<file path="src/rtl/sifh_pkg.sv">
// ----------------------------------------------------------------------------
// sifh_pkg
// Shared definitions for the SiFH acquisition scheduler.
//   - NP, PIXELS    : mirror Np and PIXEL_NUM_PER_RAM from parametersSiFH.vh
//   - ACQ_CYCLES    : acquisition window length in clocks
//   - FLUSH_CYCLES  : idle beats issued after ACQ to drain the SiFH_FSM pipe
//   - sifh_sched_state_t : scheduler frame state
// ----------------------------------------------------------------------------
package sifh_pkg;

    localparam int NP           = 10;    // Np
    localparam int PIXELS       = 4;     // PIXEL_NUM_PER_RAM
    localparam int ACQ_CYCLES   = 1024;
    localparam int FLUSH_CYCLES = 4;

    typedef enum logic [1:0] {
        ST_IDLE    = 2'd0,
        ST_ACQ     = 2'd1,
        ST_FLUSH   = 2'd2,
        ST_READOUT = 2'd3
    } sifh_sched_state_t;

endpackage

</file>
<file path="src/rtl/sifh_acq_scheduler_if.sv">
// ----------------------------------------------------------------------------
// sifh_acq_scheduler_if
// Bundles every non-clock signal of the acquisition scheduler.
//   control : start, abort (in)            busy, done, ev_count (out)
//   pixels  : pix_valid, pix_data (in)     pix_ready (out, one-hot grant)
//   SiFH    : fsm_ready (in)               fsm_wrEn, fsm_data, fsm_pix (out)
//   readout : rd_ready (in)                rd_valid, rd_addr (out)
// Modport 'slave' is the scheduler; 'master' is the surrounding front-end /
// SiFH_FSM / readout environment.
// ----------------------------------------------------------------------------
interface sifh_acq_scheduler_if #(
    parameter int PIXELS = sifh_pkg::PIXELS,
    parameter int NP     = sifh_pkg::NP,
    parameter int PW     = $clog2(PIXELS)
) ();

    logic                 start;
    logic                 abort;
    logic [PIXELS-1:0]    pix_valid;
    logic [PIXELS*NP-1:0] pix_data;
    logic [PIXELS-1:0]    pix_ready;
    logic                 fsm_ready;
    logic                 fsm_wrEn;
    logic [NP-1:0]        fsm_data;
    logic [PW-1:0]        fsm_pix;
    logic                 rd_valid;
    logic [PW-1:0]        rd_addr;
    logic                 rd_ready;
    logic                 busy;
    logic                 done;
    logic [15:0]          ev_count;

    modport slave (
        input  start, abort, pix_valid, pix_data, fsm_ready, rd_ready,
        output pix_ready, fsm_wrEn, fsm_data, fsm_pix, rd_valid, rd_addr,
               busy, done, ev_count
    );

    modport master (
        output start, abort, pix_valid, pix_data, fsm_ready, rd_ready,
        input  pix_ready, fsm_wrEn, fsm_data, fsm_pix, rd_valid, rd_addr,
               busy, done, ev_count
    );

endinterface

</file>
<file path="src/rtl/sifh_rr_arbiter.sv">
// ----------------------------------------------------------------------------
// sifh_rr_arbiter
// Combinational round-robin arbiter: rotate the request vector so that 'ptr'
// sits at bit 0, pick the lowest set bit, rotate the pick back.
//   req [N]  : request per requester
//   ptr [PW] : highest-priority requester this cycle
//   en       : gnt is forced to zero when low
//   gnt [N]  : one-hot grant or all zero
// N must be a power of two so index arithmetic wraps in PW bits.
// ----------------------------------------------------------------------------
module sifh_rr_arbiter #(
    parameter int N  = 4,
    parameter int PW = $clog2(N)
) (
    input  logic [N-1:0]  req,
    input  logic [PW-1:0] ptr,
    input  logic          en,
    output logic [N-1:0]  gnt
);

    logic [N-1:0] w_req_rot;
    logic [N-1:0] w_pick;

    // NOTE: every always_comb output gets a default first so no path can
    // leave it unassigned and infer a latch.
    always_comb begin
        w_req_rot = '0;
        for (int i = 0; i < N; i++) begin
            w_req_rot[i] = req[PW'(i) + ptr];
        end
    end

    // Two's-complement trick isolates the lowest set bit.
    assign w_pick = w_req_rot & (~w_req_rot + N'(1));

    always_comb begin
        gnt = '0;
        for (int i = 0; i < N; i++) begin
            gnt[PW'(i) + ptr] = w_pick[i] & en;
        end
    end

endmodule

</file>
<file path="src/rtl/sifh_acq_scheduler.sv">
// ----------------------------------------------------------------------------
// sifh_acq_scheduler
// Shares one SiFH_FSM between PIXELS timestamp sources. A frame runs
// ACQ (round-robin grants, one beat per cycle forwarded with 1-cycle latency),
// then FLUSH (FLUSH_CYCLES empty beats), then READOUT (addresses 0..PIXELS-1
// offered to the peakResult reader), then pulses 'done'.
//   clk : rising-edge clock
//   res : asynchronous active-high reset
//   bus : sifh_acq_scheduler_if.slave, all handshake/control signals
// ----------------------------------------------------------------------------
module sifh_acq_scheduler #(
    parameter int PIXELS       = sifh_pkg::PIXELS,
    parameter int NP           = sifh_pkg::NP,
    parameter int ACQ_CYCLES   = sifh_pkg::ACQ_CYCLES,
    parameter int FLUSH_CYCLES = sifh_pkg::FLUSH_CYCLES
) (
    input logic                 clk,
    input logic                 res,
    sifh_acq_scheduler_if.slave bus
);

    import sifh_pkg::*;

    localparam int PW = $clog2(PIXELS);
    localparam int AW = $clog2(ACQ_CYCLES);
    localparam int FW = $clog2(FLUSH_CYCLES + 1);

    localparam logic [AW-1:0] ACQ_LAST   = AW'(ACQ_CYCLES - 1);
    localparam logic [FW-1:0] FLUSH_LAST = FW'(FLUSH_CYCLES - 1);
    localparam logic [PW-1:0] ADDR_LAST  = PW'(PIXELS - 1);

    sifh_sched_state_t r_state;
    sifh_sched_state_t w_state_nxt;

    logic [AW-1:0]     r_acq_cnt;
    logic [FW-1:0]     r_flush_cnt;
    logic [PW-1:0]     r_rr_ptr;
    logic [PW-1:0]     r_rd_addr;
    logic [15:0]       r_ev_count;
    logic              r_fsm_wren;
    logic [NP-1:0]     r_fsm_data;
    logic [PW-1:0]     r_fsm_pix;
    logic              r_rd_valid;
    logic              r_busy;
    logic              r_done;

    logic [PIXELS-1:0] w_gnt;
    logic [PW-1:0]     w_gnt_idx;
    logic [NP-1:0]     w_gnt_data;
    logic              w_grant_en;
    logic              w_xfer;
    logic              w_start_ok;
    logic              w_rd_hs;
    logic              w_rd_last;

    // Abort suppresses the grant so a beat is never forwarded in that cycle.
    assign w_grant_en = (r_state == ST_ACQ) && bus.fsm_ready && !bus.abort;

    sifh_rr_arbiter #(
        .N  (PIXELS),
        .PW (PW)
    ) u_arb (
        .req (bus.pix_valid),
        .ptr (r_rr_ptr),
        .en  (w_grant_en),
        .gnt (w_gnt)
    );

    // The arbiter only grants asserted requests, so any grant is a transfer.
    assign w_xfer = |w_gnt;

    always_comb begin
        w_gnt_idx  = '0;
        w_gnt_data = '0;
        for (int i = 0; i < PIXELS; i++) begin
            if (w_gnt[i]) begin
                w_gnt_idx  = PW'(i);
                w_gnt_data = bus.pix_data[i*NP +: NP];
            end
        end
    end

    assign w_start_ok = (r_state == ST_IDLE) && bus.start && !bus.abort;
    assign w_rd_hs    = r_rd_valid && bus.rd_ready;
    assign w_rd_last  = w_rd_hs && (r_rd_addr == ADDR_LAST);

    // ---------------- FSM: state register ----------------
    // NOTE: sequential state uses non-blocking assignments so every register
    // samples the pre-edge values and processes cannot race each other.
    always_ff @(posedge clk or posedge res) begin
        if (res) r_state <= ST_IDLE;
        else     r_state <= w_state_nxt;
    end

    // ---------------- FSM: next state ----------------
    always_comb begin
        w_state_nxt = r_state;
        unique case (r_state)
            ST_IDLE:    if (bus.start)                 w_state_nxt = ST_ACQ;
            ST_ACQ:     if (r_acq_cnt == ACQ_LAST)     w_state_nxt = ST_FLUSH;
            ST_FLUSH:   if (r_flush_cnt == FLUSH_LAST) w_state_nxt = ST_READOUT;
            ST_READOUT: if (w_rd_last)                 w_state_nxt = ST_IDLE;
            default:                                   w_state_nxt = ST_IDLE;
        endcase
        if (bus.abort) w_state_nxt = ST_IDLE;
    end

    // ---------------- counters and registered outputs ----------------
    always_ff @(posedge clk or posedge res) begin
        if (res) begin
            r_acq_cnt   <= '0;
            r_flush_cnt <= '0;
            r_rr_ptr    <= '0;
            r_rd_addr   <= '0;
            r_ev_count  <= '0;
            r_fsm_wren  <= 1'b0;
            r_fsm_data  <= '0;
            r_fsm_pix   <= '0;
            r_rd_valid  <= 1'b0;
            r_busy      <= 1'b0;
            r_done      <= 1'b0;
        end else begin
            if (w_start_ok)              r_acq_cnt <= '0;
            else if (r_state == ST_ACQ)  r_acq_cnt <= r_acq_cnt + AW'(1);

            r_flush_cnt <= (r_state == ST_FLUSH) ? r_flush_cnt + FW'(1) : '0;

            // Pointer moves just past the winner; PIXELS is a power of two so
            // the increment wraps by itself.
            if (w_start_ok)   r_rr_ptr <= '0;
            else if (w_xfer)  r_rr_ptr <= w_gnt_idx + PW'(1);

            if (w_start_ok)
                r_ev_count <= '0;
            else if (w_xfer && (r_ev_count != 16'hFFFF))
                r_ev_count <= r_ev_count + 16'd1;

            // Idle beats (including the whole FLUSH period) carry zero data.
            r_fsm_wren <= w_xfer;
            r_fsm_data <= w_xfer ? w_gnt_data : '0;
            r_fsm_pix  <= w_xfer ? w_gnt_idx  : '0;

            // Address restarts at 0 on every entry into READOUT.
            if (w_state_nxt != ST_READOUT) r_rd_addr <= '0;
            else if (w_rd_hs)              r_rd_addr <= r_rd_addr + PW'(1);

            r_rd_valid <= (w_state_nxt == ST_READOUT);
            r_busy     <= (w_state_nxt != ST_IDLE);
            r_done     <= w_rd_last && !bus.abort;
        end
    end

    assign bus.pix_ready = w_gnt;
    assign bus.fsm_wrEn  = r_fsm_wren;
    assign bus.fsm_data  = r_fsm_data;
    assign bus.fsm_pix   = r_fsm_pix;
    assign bus.rd_valid  = r_rd_valid;
    assign bus.rd_addr   = r_rd_addr;
    assign bus.busy      = r_busy;
    assign bus.done      = r_done;
    assign bus.ev_count  = r_ev_count;

endmodule

</file>
<file path="src/flat_wrapper.sv">
// flat-port wrapper written by rule: the top's interface ports become plain ports
module sifh_acq_scheduler_flat import sifh_pkg::*;
#(
    parameter int PIXELS       = sifh_pkg::PIXELS,
    parameter int NP           = sifh_pkg::NP,
    parameter int ACQ_CYCLES   = sifh_pkg::ACQ_CYCLES,
    parameter int FLUSH_CYCLES = sifh_pkg::FLUSH_CYCLES
)
  (clk, res, bus_start, bus_abort, bus_pix_valid, bus_pix_data, bus_fsm_ready, bus_rd_ready, bus_pix_ready, bus_fsm_wrEn, bus_fsm_data, bus_fsm_pix, bus_rd_valid, bus_rd_addr, bus_busy, bus_done, bus_ev_count);
  sifh_acq_scheduler_if #(.PIXELS(PIXELS), .NP(NP)) bus_i ();
  input logic clk;
  input logic res;
  input wire logic [$bits(bus_i.start)-1:0] bus_start;
  input wire logic [$bits(bus_i.abort)-1:0] bus_abort;
  input wire logic [$bits(bus_i.pix_valid)-1:0] bus_pix_valid;
  input wire logic [$bits(bus_i.pix_data)-1:0] bus_pix_data;
  input wire logic [$bits(bus_i.fsm_ready)-1:0] bus_fsm_ready;
  input wire logic [$bits(bus_i.rd_ready)-1:0] bus_rd_ready;
  output wire logic [$bits(bus_i.pix_ready)-1:0] bus_pix_ready;
  output wire logic [$bits(bus_i.fsm_wrEn)-1:0] bus_fsm_wrEn;
  output wire logic [$bits(bus_i.fsm_data)-1:0] bus_fsm_data;
  output wire logic [$bits(bus_i.fsm_pix)-1:0] bus_fsm_pix;
  output wire logic [$bits(bus_i.rd_valid)-1:0] bus_rd_valid;
  output wire logic [$bits(bus_i.rd_addr)-1:0] bus_rd_addr;
  output wire logic [$bits(bus_i.busy)-1:0] bus_busy;
  output wire logic [$bits(bus_i.done)-1:0] bus_done;
  output wire logic [$bits(bus_i.ev_count)-1:0] bus_ev_count;
  assign bus_i.start = bus_start;
  assign bus_i.abort = bus_abort;
  assign bus_i.pix_valid = bus_pix_valid;
  assign bus_i.pix_data = bus_pix_data;
  assign bus_i.fsm_ready = bus_fsm_ready;
  assign bus_i.rd_ready = bus_rd_ready;
  assign bus_pix_ready = bus_i.pix_ready;
  assign bus_fsm_wrEn = bus_i.fsm_wrEn;
  assign bus_fsm_data = bus_i.fsm_data;
  assign bus_fsm_pix = bus_i.fsm_pix;
  assign bus_rd_valid = bus_i.rd_valid;
  assign bus_rd_addr = bus_i.rd_addr;
  assign bus_busy = bus_i.busy;
  assign bus_done = bus_i.done;
  assign bus_ev_count = bus_i.ev_count;
  sifh_acq_scheduler #(.PIXELS(PIXELS), .NP(NP), .ACQ_CYCLES(ACQ_CYCLES), .FLUSH_CYCLES(FLUSH_CYCLES)) u_core (.clk(clk), .res(res), .bus(bus_i));
endmodule
</file>
<file path="config.mk">
export PLATFORM = ihp-sg13g2
export DESIGN_NAME = sifh_acq_scheduler_flat
export DESIGN_NICKNAME = d
export VERILOG_FILES = /design/src/rtl/sifh_pkg.sv /design/src/rtl/sifh_acq_scheduler_if.sv /design/src/rtl/sifh_rr_arbiter.sv /design/src/rtl/sifh_acq_scheduler.sv /design/src/flat_wrapper.sv
export SDC_FILE = /design/constraint.sdc
export NUM_CORES = 1
export LEC_CHECK = 0
export ABC_AREA = 1
export BUFFER_PORTS_ARGS = -buffer_cell sg13g2_buf_2
export CAP_MARGIN = 5
export CORE_MARGIN = 30
export CORE_UTILIZATION = 45
export DETAILED_ROUTE_END_ITERATION = 7
export PLACE_DENSITY = 0.66
export SLEW_MARGIN = 10
export SYNTH_ARGS = -nofsm -noshare
export SYNTH_HDL_FRONTEND = slang
export SYNTH_HIERARCHICAL = 1
export SYNTH_SLANG_ARGS = --single-unit
</file>
<file path="constraint.sdc">
create_clock -name clk -period 3.8 [get_ports clk]
set_clock_uncertainty 0.1 [all_clocks]
set_input_delay 0.38 -clock clk [delete_from_list [all_inputs] [get_ports clk]]
set_output_delay 0.38 -clock clk [all_outputs]
set_load 0.01 [all_outputs]
</file>
==> results of run 1 <==
-- metal layers --
| layer | wire length, um | global-route usage | vias up |
|---|---|---|---|
| Metal4 | 285 | 0 | 0 |
| Metal2 | 5450 | 0.129 | 1135 |
| Metal5 | 0 | 0 | - |
| Metal3 | 5720 | 0.0970 | 52 |
| Metal1 | - | - | 1493 |
-- through the flow --
step           hold WS [ns]  power [mW]
6_report              0.169        1.33
5_1_grt               0.181        1.40
4_1_cts               0.174        1.34
3_5_place_dp          0.160        1.14
3_3_place_gp          0.156        1.13
2_1_floorplan         0.144        1.06
-- where the power goes --
| group | total, mW | internal [mW] | switching (mW) |
|---|---|---|---|
| Sequential | 0.835 | 0.804 | 0.0309 |
| Combinational | 0.288 | 0.111 | 0.177 |
| Clock | 0.207 | 0.0913 | 0.115 |
| Total | 1.33 | 1.01 | 0.323 |
-- cells in the final DEF (no fill, tap or decap) --
cell type and n:
a21oi_1 6, a22oi_1 5, and2_1 2, buf_1 20, buf_2 87, buf_4 9
dfrbpq_1 51, inv_1 56, inv_8 1, nand2_1 88, nand2_2 18, nand2b_1 2
nand3_1 36, nand4_1 12, nor2_1 45, nor2_2 1, nor2b_1 8, nor2b_2 1
nor3_1 35, nor3_2 4, o21ai_1 6, or2_1 1, xnor2_1 2
-- path summary, 6_finish.rpt --
check,end,slack [ns]
worst max-delay path,u_core/bus.ev_count[8],1.09
worst min-delay path,u_core/r_flush_cnt[0],0.17
worst max register to register,u_core/bus.ev_count[8],1.09
worst min register to register,u_core/r_flush_cnt[0],0.17
max in group asynchronous,u_core/bus.fsm_data[8],2.76
min in group asynchronous,u_core/bus.ev_count[2],0.32
-- logic make-up after synthesis --
family | after synthesis | share of synthesized area
AO/OA/AOI/OAI | 17 | 0.0311
AND/OR/NAND/NOR | 253 | 0.408
buffers and inverters | 61 | 0.0795
XOR/XNOR | 2 | 0.00553
flip-flops | 51 | 0.476
-- worst register-to-register path: cells and delay by family, from the launching register on --
family	cells	stage delay [ns]
DFF	1	0.22
buffers and inverters	5	0.73
and+or+nand+nor	13	1.53
-- flip-flops by register name, indices dropped and copies added, names as in the netlist, 2 cells and up --
name / count
u_core/r_rr_ptr: 2
u_core/r_flush_cnt: 3
u_core/bus.fsm_pix: 2
u_core/bus.fsm_data: 10
u_core/r_state: 2
u_core/bus.rd_addr: 2
u_core/bus.ev_count: 16
u_core/r_acq_cnt: 10
-- cell type report --
cell class	instances	area (um^2)
clock buffer	9	131
clock inverter	5	27.2
fill	673	5160
inverter	52	296
multi-input combinational	272	2340
sequential	51	2500
timing repair buffer	107	934
==> summary.md, run 1 <==
| Metric | Value |
|---|---|
| Status | finished, final reports clean |
| Core area | 0.0114 mm^2 |
| Crit path max-delay family | simple AND/OR/NAND/NOR gates |
| Peak supply drop | 0.00282 V |
| Crit. End Element | register |
| Clock-pin slew on the worst setup and hold paths | 0.05 ns |
| DP Area | 0.00606 mm^2 |
| Min-delay src | u_core/r_flush_cnt[0] |
| Most used DFF post-synth | dfrbpq_1 |
| Drt via density | 5.40 |
| Buf/Inv on CP | 5 |
| Antenna diodes | 0 |
| WL/cell | 23.1 um |
| Worst Max-Slew Pin Slew | 0.261 ns |
| Die Ht | 168 um |
| Final Wtd Congestion | 0.592 |
| Setup Crit Path Kind | reg -> reg |
| Pre-CTS setup slack | 1.11 ns |
| Top cells by count, synth | 88 x nand2_1, 51 x dfrbpq_1, 51 x inv_1 |
| Iter 0 DRT Violations | 144 |
| Gr ovfl total | 0 |
| Count leader, synth | nand2_1 |
| Crit path max-delay cell type | nand2_1 |
| Synth top area share | 0.476 |
| CP peak stage delay | 0.29 ns |
| Post-Route WL | 11500 um |
| Setup TNS | 0 ns |
| CTS HTree Levels | 3 |
| Placed cell count | 482 |
| Register-to-Register Path Depth | 18 |
| Ys Warns | 5 |
| IO Port Bufs | 87 |
| Taps Inserted | 0 |
| Max Cap Viol | 0 |
| CP max FO | 8 |
| #FFs+latches synth | 51 |
| Final worst-path cycle share | 0.713 |
| Nets | 543 |
| Final Hold Fails | 0 |
| Post-CTS setup buffers | 0 |
| Sequential area share after synthesis | 0.476 |
| Clk root buf | buf_4 |
| Max-slew headroom | 0.896 |
| Max-fanout violation count | 0 |
| Fmax | 369 MHz |
| Net Count, Synth | 434 |
| Required @ worst endpoint | 3.81 ns |
| Slew Viols, Final | 0 |
| Setup ws final | 1.09 ns |
| CTS tree | done |
| Post-synthesis cell area | 0.00525 mm^2 |
| Synth-to-layout area growth | 18.5% |
| Reg2reg start | u_core/r_rr_ptr[0] |
| Worst setup path start | u_core/r_rr_ptr[0] |
| Initial antenna violation count | 0 |
| Leading area contributor after synthesis | dfrbpq_1 |
| CP cell instances | buf_1 -> inv_8 -> nand2_1 -> nand2_1 -> nand2_1 -> nand2_2 -> buf_1 -> nor2b_2 -> nand3_1 -> nand3_1 -> nor2_1 -> inv_1 -> nor3_1 -> nand2_1 -> nand2_2 -> buf_1 -> nand2_2 -> nand2_1 |
| Final setup viols | 0 |
| Std cell rows | 28 |
| GR Util All Layers | 0.0556 |
| Hpwl dp | 9560 um |
| DRC | 0 |
| Num CTS Buffers | 9 |
| Final min period | 2.71 ns |
| Clk buf depth | 2 |
| Final instance area | 0.00622 mm^2 |
| Resized cells post-CTS | 0 |
| Finished Layout Cells | 496 |
| Hold crit path type | reg -> reg |
| Vias in the first global route | 2830 |
| Min-Delay Path Depth | 1 |
| Largest net degree at the start of global routing | 9 |
| Startpoint type of the worst setup path | register |
| Die X | 168 um |
| Clock latency on the worst-skew pair | 0.23 ns |
| Final core occ | 0.547 |
| Syn Area/Cell | 13.7 um^2 |
| Pwr Density | 214 mW/mm^2 |
| Most common cell on crit path | nand2_1 |
| Synth top area cells | dfrbpq_1 48%, nand2_1 12%, nand3_1 6.2% |
| First-pass GRT wire length | 17900 um |
| DR pass1 iterations | 4 |
| Vias | 2680 |
| Initial Util | 0.461 |
| Critical Path Stages | 18 |
| Ports | 88 |
| WP data arrival | 2.72 ns |
| Post-synth cell types | 24 |
| Die area | 0.0282 mm^2 |
| Post-cts hold buffer count | 0 |
| Static Leak | 347 nW |
| Routed Antenna Nets | 0 |
| Clk sink count | 51 |
| Fraction of layout instances using a drive strength above 1 | 0.244 |
| Post-Syn Instances | 384 |
| RSZ-0062 raised after global routing | false |
(Power assumes the default switching activity.)
==> run 2: changes to the inputs <==
==> constraint.sdc (replaced) <==
create_clock -name clk -period 2.5 [get_ports clk]
set_clock_uncertainty 0.1 [all_clocks]
set_input_delay 0.25 -clock clk [delete_from_list [all_inputs] [get_ports clk]]
set_output_delay 0.25 -clock clk [all_outputs]
set_load 0.01 [all_outputs]
==> summary.md, run 2 (same netlist as run 1, synthesis figures left out) <==
| Metric | Value |
|---|---|
| Max-slew headroom | 0.890 (-0.00644) |
| Routed Antenna Nets | 0 (unchanged) |
| Clock-pin slew on the worst setup and hold paths | 0.05 ns (about the same) |
| Clk root buf | buf_4 |
| Post-CTS setup buffers | 0 (unchanged) |
| Post-Route WL | 12000 um (+4.6%) |
| Std cell rows | 28 (unchanged) |
| GR Util All Layers | 0.0579 (+0.00232) |
| CTS tree | done |
| Clk sink count | 51 (unchanged) |
| Hold crit path type | in -> reg |
| Drt via density | 5.67 (+4.9%) |
| Antenna diodes | 0 (unchanged) |
| Setup ws final | 0.281 ns (-0.811 ns) |
| Reg2reg start | u_core/r_rr_ptr[1] |
| DR pass1 iterations | 4 (unchanged) |
| Fill count | 688 (+2.2%) |
| Max reg flops | 16 (unchanged) |
| Ports | 88 (unchanged) |
| Register-to-Register Path Depth | 16 (-2) |
| Gr ovfl total | 0 (unchanged) |
| Final Wtd Congestion | 0.597 (+0.93%) |
| Num CTS Buffers | 9 (unchanged) |
| Status | finished, final reports clean |
| Multi-input logic area | 0.00234 mm^2 (unchanged) |
| Initial antenna violation count | 0 (unchanged) |
| Startpoint type of the worst setup path | register |
| First-pass GRT wire length | 18700 um (+4.6%) |
| Fraction of layout instances using a drive strength above 1 | 0.242 (-0.00147) |
| Crit path max-delay family | simple AND/OR/NAND/NOR gates |
| CTS HTree Levels | 3 (unchanged) |
| Core area | 0.0114 mm^2 (unchanged) |
| Fmax | 451 MHz (+22%) |
| Final setup viols | 0 (unchanged) |
| Final Hold Fails | 0 (unchanged) |
| Final worst-path cycle share | 0.887 (+0.175) |
| Static Leak | 339 nW (-2.3%) |
| Slew Viols, Final | 0 (unchanged) |
| WP data arrival | 2.23 ns (-0.49 ns) |
| Crit path max-delay cell type | dfrbpq_1 |
| RSZ-0062 raised after global routing | false |
| Pwr Density | 327 mW/mm^2 (+53%) |
| Taps Inserted | 0 (unchanged) |
| Crit. End Element | register |
| CP peak stage delay | 0.29 ns (about the same) |
| Most frequent cells in the layout | 88 x nand2_1, 87 x buf_2, 56 x inv_1 |
| Setup TNS | 0 ns (unchanged) |
| Resized cells post-CTS | 0 (unchanged) |
| Post-cts hold buffer count | 0 (unchanged) |
| Worst Hold End | u_core/bus.done |
| Largest net degree at the start of global routing | 9 (unchanged) |
| DRC | 0 (unchanged) |
| Max Cap Viol | 0 (unchanged) |
| Buf/Inv on CP | 5 (unchanged) |
| Pre-CTS setup slack | 0.280 ns (-0.832 ns) |
| Initial Util | 0.461 (unchanged) |
| CP max FO | 8 (unchanged) |
| Die X | 168 um (unchanged) |
| Reg2reg end | u_core/bus.ev_count[2] |
| Die area | 0.0282 mm^2 (unchanged) |
| Die Ht | 168 um (unchanged) |
| Vias in the first global route | 2879 (+1.7%) |
| Max-fanout violation count | 0 (unchanged) |
| Min-Delay Path Depth | 2 (+1) |
| Peak supply drop | 0.00742 V (+160%) |
| DP Area | 0.00609 mm^2 (+0.36%) |
| Required @ worst endpoint | 2.51 ns (-1.30 ns) |
| WL/cell | 24.0 um (+3.9%) |
| Clk buf depth | 2 (unchanged) |
| Min-delay src | bus_abort |
| Final instance area | 0.00624 mm^2 (+0.35%) |
| Hpwl dp | 9950 um (+4.1%) |
| IO Port Bufs | 87 (unchanged) |
| Worst Max-Slew Pin Slew | 0.277 ns (+0.0161 ns) |
| CP cell instances | inv_1 -> nand2_2 -> nand2_2 -> nand2_1 -> nand2_2 -> buf_1 -> nand4_1 -> nand3_1 -> nor2_1 -> inv_1 -> nor3_1 -> nand2_1 -> buf_1 -> buf_1 -> nand3_1 -> nand2_1 |
| Iter 0 DRT Violations | 144 (unchanged) |
| Clock latency on the worst-skew pair | 0.23 ns (about the same) |
| Synth-to-layout area growth | 18.9% |
| Most common cell after layout, fill and taps aside | nand2_1 |
| R2r setup slk | 0.28 ns (-0.81 ns) |
| Final min period | 2.22 ns (-0.489 ns) |
| Vias | 2828 (+5.5%) |
| Setup Crit Path Kind | reg -> reg |
| Register area | 0.00250 mm^2 (unchanged) |
| Nets | 546 (+0.55%) |
run 2: changes by cell type in the layout (fill, tap and decap cells not counted), sizes merged:
cell  before  now
buf      116  119
run 2: how the worst max path moves through the flow:
stage	endpoint	slack, ns	startpoint	cells after the start
2_1_floorplan	u_core/bus.ev_count[9]	0.61	u_core/r_rr_ptr[0]	16
3_3_place_gp	u_core/bus.ev_count[7]	0.42	u_core/r_state[0]	16
3_5_place_dp	u_core/bus.ev_count[2]	0.28	u_core/r_rr_ptr[1]	16
4_1_cts	u_core/bus.ev_count[2]	0.27	u_core/r_rr_ptr[1]	16
5_1_grt	u_core/bus.ev_count[2]	0.05	u_core/r_rr_ptr[1]	16
6_report	u_core/bus.ev_count[2]	0.28	u_core/r_rr_ptr[1]	16
run 2: cell type report:
cell class | count | area share
clock buffers | 9 | 0.0209
clock inverters | 5 | 0.00436
inverters | 52 | 0.0474
multi-input cells | 272 | 0.374
flip-flops and latches | 51 | 0.400
repair buffers | 110 | 0.153
run 2: worst register-to-register path, stage by stage, from the launching register on:
cell and delay (ns):
dfrbpq_1 0.29, inv_1 0.13, nand2_2 0.07, nand2_2 0.07
nand2_1 0.05, nand2_2 0.07, buf_1 0.13, nand4_1 0.07
nand3_1 0.23, nor2_1 0.13, inv_1 0.07, nor3_1 0.13
nand2_1 0.11, buf_1 0.16, buf_1 0.17, nand3_1 0.07
nand2_1 0.06
run 2: per-layer routing:
metal	up-vias	routed length (um)	global-route usage
Metal1	1501	-	-
Metal2	1280	5790	0.135
Metal3	47	5940	0.0995
Metal4	0	242	0.00126
Metal5	-	0	0
run 2: stage by stage:
| stage | std cells | utilization | hold slack (ns) | power [mW] |
|---|---|---|---|---|
| 2_1_floorplan | 384 | - | 0.144 | 1.60 |
| 3_3_place_gp | 485 | 0.535 | 0.157 | 1.73 |
| 3_5_place_dp | 485 | 0.535 | 0.174 | 1.74 |
| 4_1_cts | 499 | 0.549 | 0.0664 | 2.05 |
| 5_1_grt | 499 | 0.549 | 0.0555 | 2.14 |
| 6_report | 499 | 0.549 | 0.0787 | 2.04 |
run 2: where the power goes:
part           switching [mW]  internal (mW)
clock                   0.174          0.139
combinational           0.276          0.173
sequential             0.0556           1.22
==> run 3: changes to the inputs <==
--- a/config.mk
+++ b/config.mk
@@ -10,6 +10,7 @@
 export CAP_MARGIN = 5
 export CORE_MARGIN = 30
 export CORE_UTILIZATION = 45
+export CTS_CLUSTER_DIAMETER = 200
 export DETAILED_ROUTE_END_ITERATION = 7
 export PLACE_DENSITY = 0.66
 export SLEW_MARGIN = 10
==> constraint.sdc (replaced) <==
create_clock -name clk -period 2.2 [get_ports clk]
set_clock_uncertainty 0.1 [all_clocks]
set_input_delay 0.22 -clock clk [delete_from_list [all_inputs] [get_ports clk]]
set_output_delay 0.22 -clock clk [all_outputs]
set_load 0.01 [all_outputs]
==> summary.md, run 3 (same netlist as run 1, synthesis figures left out) <==
| Metric | Value |
|---|---|
| Fill count | 670 (-2.6%) |
| Max-slew headroom | 0.902 (+0.0129) |
| Antenna diodes | 0 (unchanged) |
| Vias in the first global route | 2851 (-0.97%) |
| Worst Max-Slew Pin Slew | 0.245 ns (-0.0323 ns) |
| Register area | 0.00250 mm^2 (+0.15%) |
| Core area | 0.0114 mm^2 (unchanged) |
| Ports | 88 (unchanged) |
| Setup Crit Path Kind | reg -> reg |
| DRC | 0 (unchanged) |
| Drt via density | 5.45 (-3.9%) |
| CP max FO | 7 (-1) |
| Clk buf depth | 2 (unchanged) |
| Crit. End Element | register |
| CP peak stage delay | 0.25 ns (-0.04 ns) |
| Routed Antenna Nets | 0 (unchanged) |
| Fraction of layout instances using a drive strength above 1 | 0.250 (+0.00752) |
| Worst Hold End | u_core/bus.busy |
| Gr ovfl total | 0 (unchanged) |
| Register-to-Register Path Depth | 15 (-1) |
| Final setup viols | 0 (unchanged) |
| Hpwl dp | 9530 um (-4.2%) |
| Synth-to-layout area growth | 19.8% |
| RSZ-0062 raised after global routing | false |
| IO Port Bufs | 87 (unchanged) |
| Std cell rows | 28 (unchanged) |
| Vias | 2746 (-2.9%) |
| Clk root buf | buf_4 |
| First-pass GRT wire length | 18200 um (-2.6%) |
| Taps Inserted | 0 (unchanged) |
| Post-Route WL | 11800 um (-1.9%) |
| Post-cts hold buffer count | 0 (unchanged) |
| DR pass1 iterations | 4 (unchanged) |
| Max reg flops | 16 (unchanged) |
| Die X | 168 um (unchanged) |
| Min-delay src | bus_abort |
| Fmax | 501 MHz (+11%) |
| Required @ worst endpoint | 2.22 ns (-0.29 ns) |
| CTS HTree Levels | 3 (unchanged) |
| Finished Layout Cells | 504 (+1.0%) |
| GR Util All Layers | 0.0564 (-0.00149) |
| Hold crit path type | in -> reg |
| Crit path max-delay cell type | dfrbpq_2 |
| Final worst-path cycle share | 0.906 (+0.0189) |
| Initial Util | 0.461 (unchanged) |
| Placed cell count | 490 (+1.0%) |
| WP data arrival | 2.01 ns (-0.22 ns) |
| WL/cell | 23.3 um (-2.9%) |
| Max-fanout violation count | 0 (unchanged) |
| R2r setup slk | 0.21 ns (-0.08 ns) |
| Num CTS Buffers | 9 (unchanged) |
| Peak supply drop | 0.00504 V (-32%) |
| Reg2reg end | u_core/bus.ev_count[13] |
| Final Wtd Congestion | 0.602 (+0.85%) |
| Reg2reg start | u_core/r_rr_ptr[0] |
| Slew Viols, Final | 0 (unchanged) |
| Setup TNS | 0 ns (unchanged) |
| Die Ht | 168 um (unchanged) |
| Startpoint type of the worst setup path | register |
| Pwr Total | 2.32 mW (+14%) |
| Multi-input logic area | 0.00234 mm^2 (+0.16%) |
| Most frequent cells in the layout | 89 x buf_2, 87 x nand2_1, 56 x inv_1 |
| Max Cap Viol | 0 (unchanged) |
| Clk sink count | 51 (unchanged) |
| Clock latency on the worst-skew pair | 0.23 ns (about the same) |
| Final core occ | 0.553 (+0.00414) |
| Pwr Density | 369 mW/mm^2 (+13%) |
| Min-Delay Path Depth | 2 (unchanged) |
| Status | finished, final reports clean |
| Static Leak | 342 nW (+0.87%) |
| Iter 0 DRT Violations | 111 (-23%) |
| CP cell instances | buf_1 -> xnor2_1 -> nand2_2 -> nand2_2 -> buf_1 -> nand4_1 -> nand3_1 -> nor2_1 -> inv_1 -> nor3_1 -> nand2_2 -> nand2_2 -> buf_1 -> nand2_1 -> nand2_1 |
| Die area | 0.0282 mm^2 (unchanged) |
| Clock-pin slew on the worst setup and hold paths | 0.05 ns (about the same) |
| Final min period | 1.99 ns (-0.225 ns) |
| CTS tree | done |
| Largest net degree at the start of global routing | 9 (unchanged) |
| Final Hold Fails | 0 (unchanged) |
| Initial antenna violation count | 0 (unchanged) |
| Most common cell on crit path | nand2_2 |
| Nets | 551 (+0.92%) |
| Most common cell after layout, fill and taps aside | buf_2 |
## run 3: cell count changes in the layout (fill, tap and decap cells not counted)
cell and delta:
nand2_1 -1, dfrbpq_1 -2, buf_1 +3, nand2_2 +1, dfrbpq_2 +2, buf_2 +2
## run 3: worst max-delay path, delay by kind of cell, from the launching register on
kind / cells / cell delay (ns)
flops: 1 / 0.25
buf+inv: 4 / 0.54
simple gates: 10 / 0.88
xor+xnor: 1 / 0.12
## run 3: area by class of cell
| cell class | instances | share of cell area |
|---|---|---|
| flip-flops and latches | 51 | 0.398 |
| clock inverters | 5 | 0.00433 |
| repair buffers | 115 | 0.158 |
| clock buffers | 9 | 0.0208 |
| inverters | 52 | 0.0470 |
| multi-input cells | 272 | 0.372 |
## run 3: worst max-delay path by stage
stage / start / slack (ns) / to / depth (start not counted)
final: u_core/r_rr_ptr[0] / 0.21 / u_core/bus.ev_count[13] / 15
after global routing: u_core/r_rr_ptr[0] / 0.01 / u_core/bus.ev_count[11] / 15
after CTS: u_core/r_rr_ptr[0] / 0.11 / u_core/bus.ev_count[13] / 15
after detailed placement: u_core/r_rr_ptr[0] / 0.12 / u_core/bus.ev_count[13] / 15
after global placement: u_core/r_rr_ptr[0] / 0.25 / u_core/bus.ev_count[13] / 14
after floorplan: u_core/r_rr_ptr[0] / 0.31 / u_core/bus.ev_count[9] / 16
## run 3: layer usage
| layer | track usage | wire length, um | vias up |
|---|---|---|---|
| Metal5 | 0 | 0 | - |
| Metal4 | 0 | 91 | 0 |
| Metal3 | 0.0984 | 5790 | 36 |
| Metal2 | 0.131 | 5870 | 1200 |
| Metal1 | - | - | 1510 |
## run 3: through the flow
step                area [um^2]  hold slack (ns)  setup WS, ns
floorplan                  5250            0.144         0.307
global placement           6130            0.165         0.249
detailed placement         6130            0.168         0.124
CTS                        6280           0.0444         0.108
global route               6290           0.0383        0.0117
finish                     6290           0.0551         0.206
## run 3: power breakdown
part / internal [mW] / switching (mW)
clock network: 0.158 / 0.211
logic: 0.198 / 0.306
registers: 1.39 / 0.0581
## run 3: repair_timing
| item | CTS | global route |
|---|---|---|
| setup endpoints to repair | 0 | 15 |
| hold endpoints to repair | 0 | 0 |
| gates resized for setup | 0 | 3 |
| setup buffers | 0 | 0 |
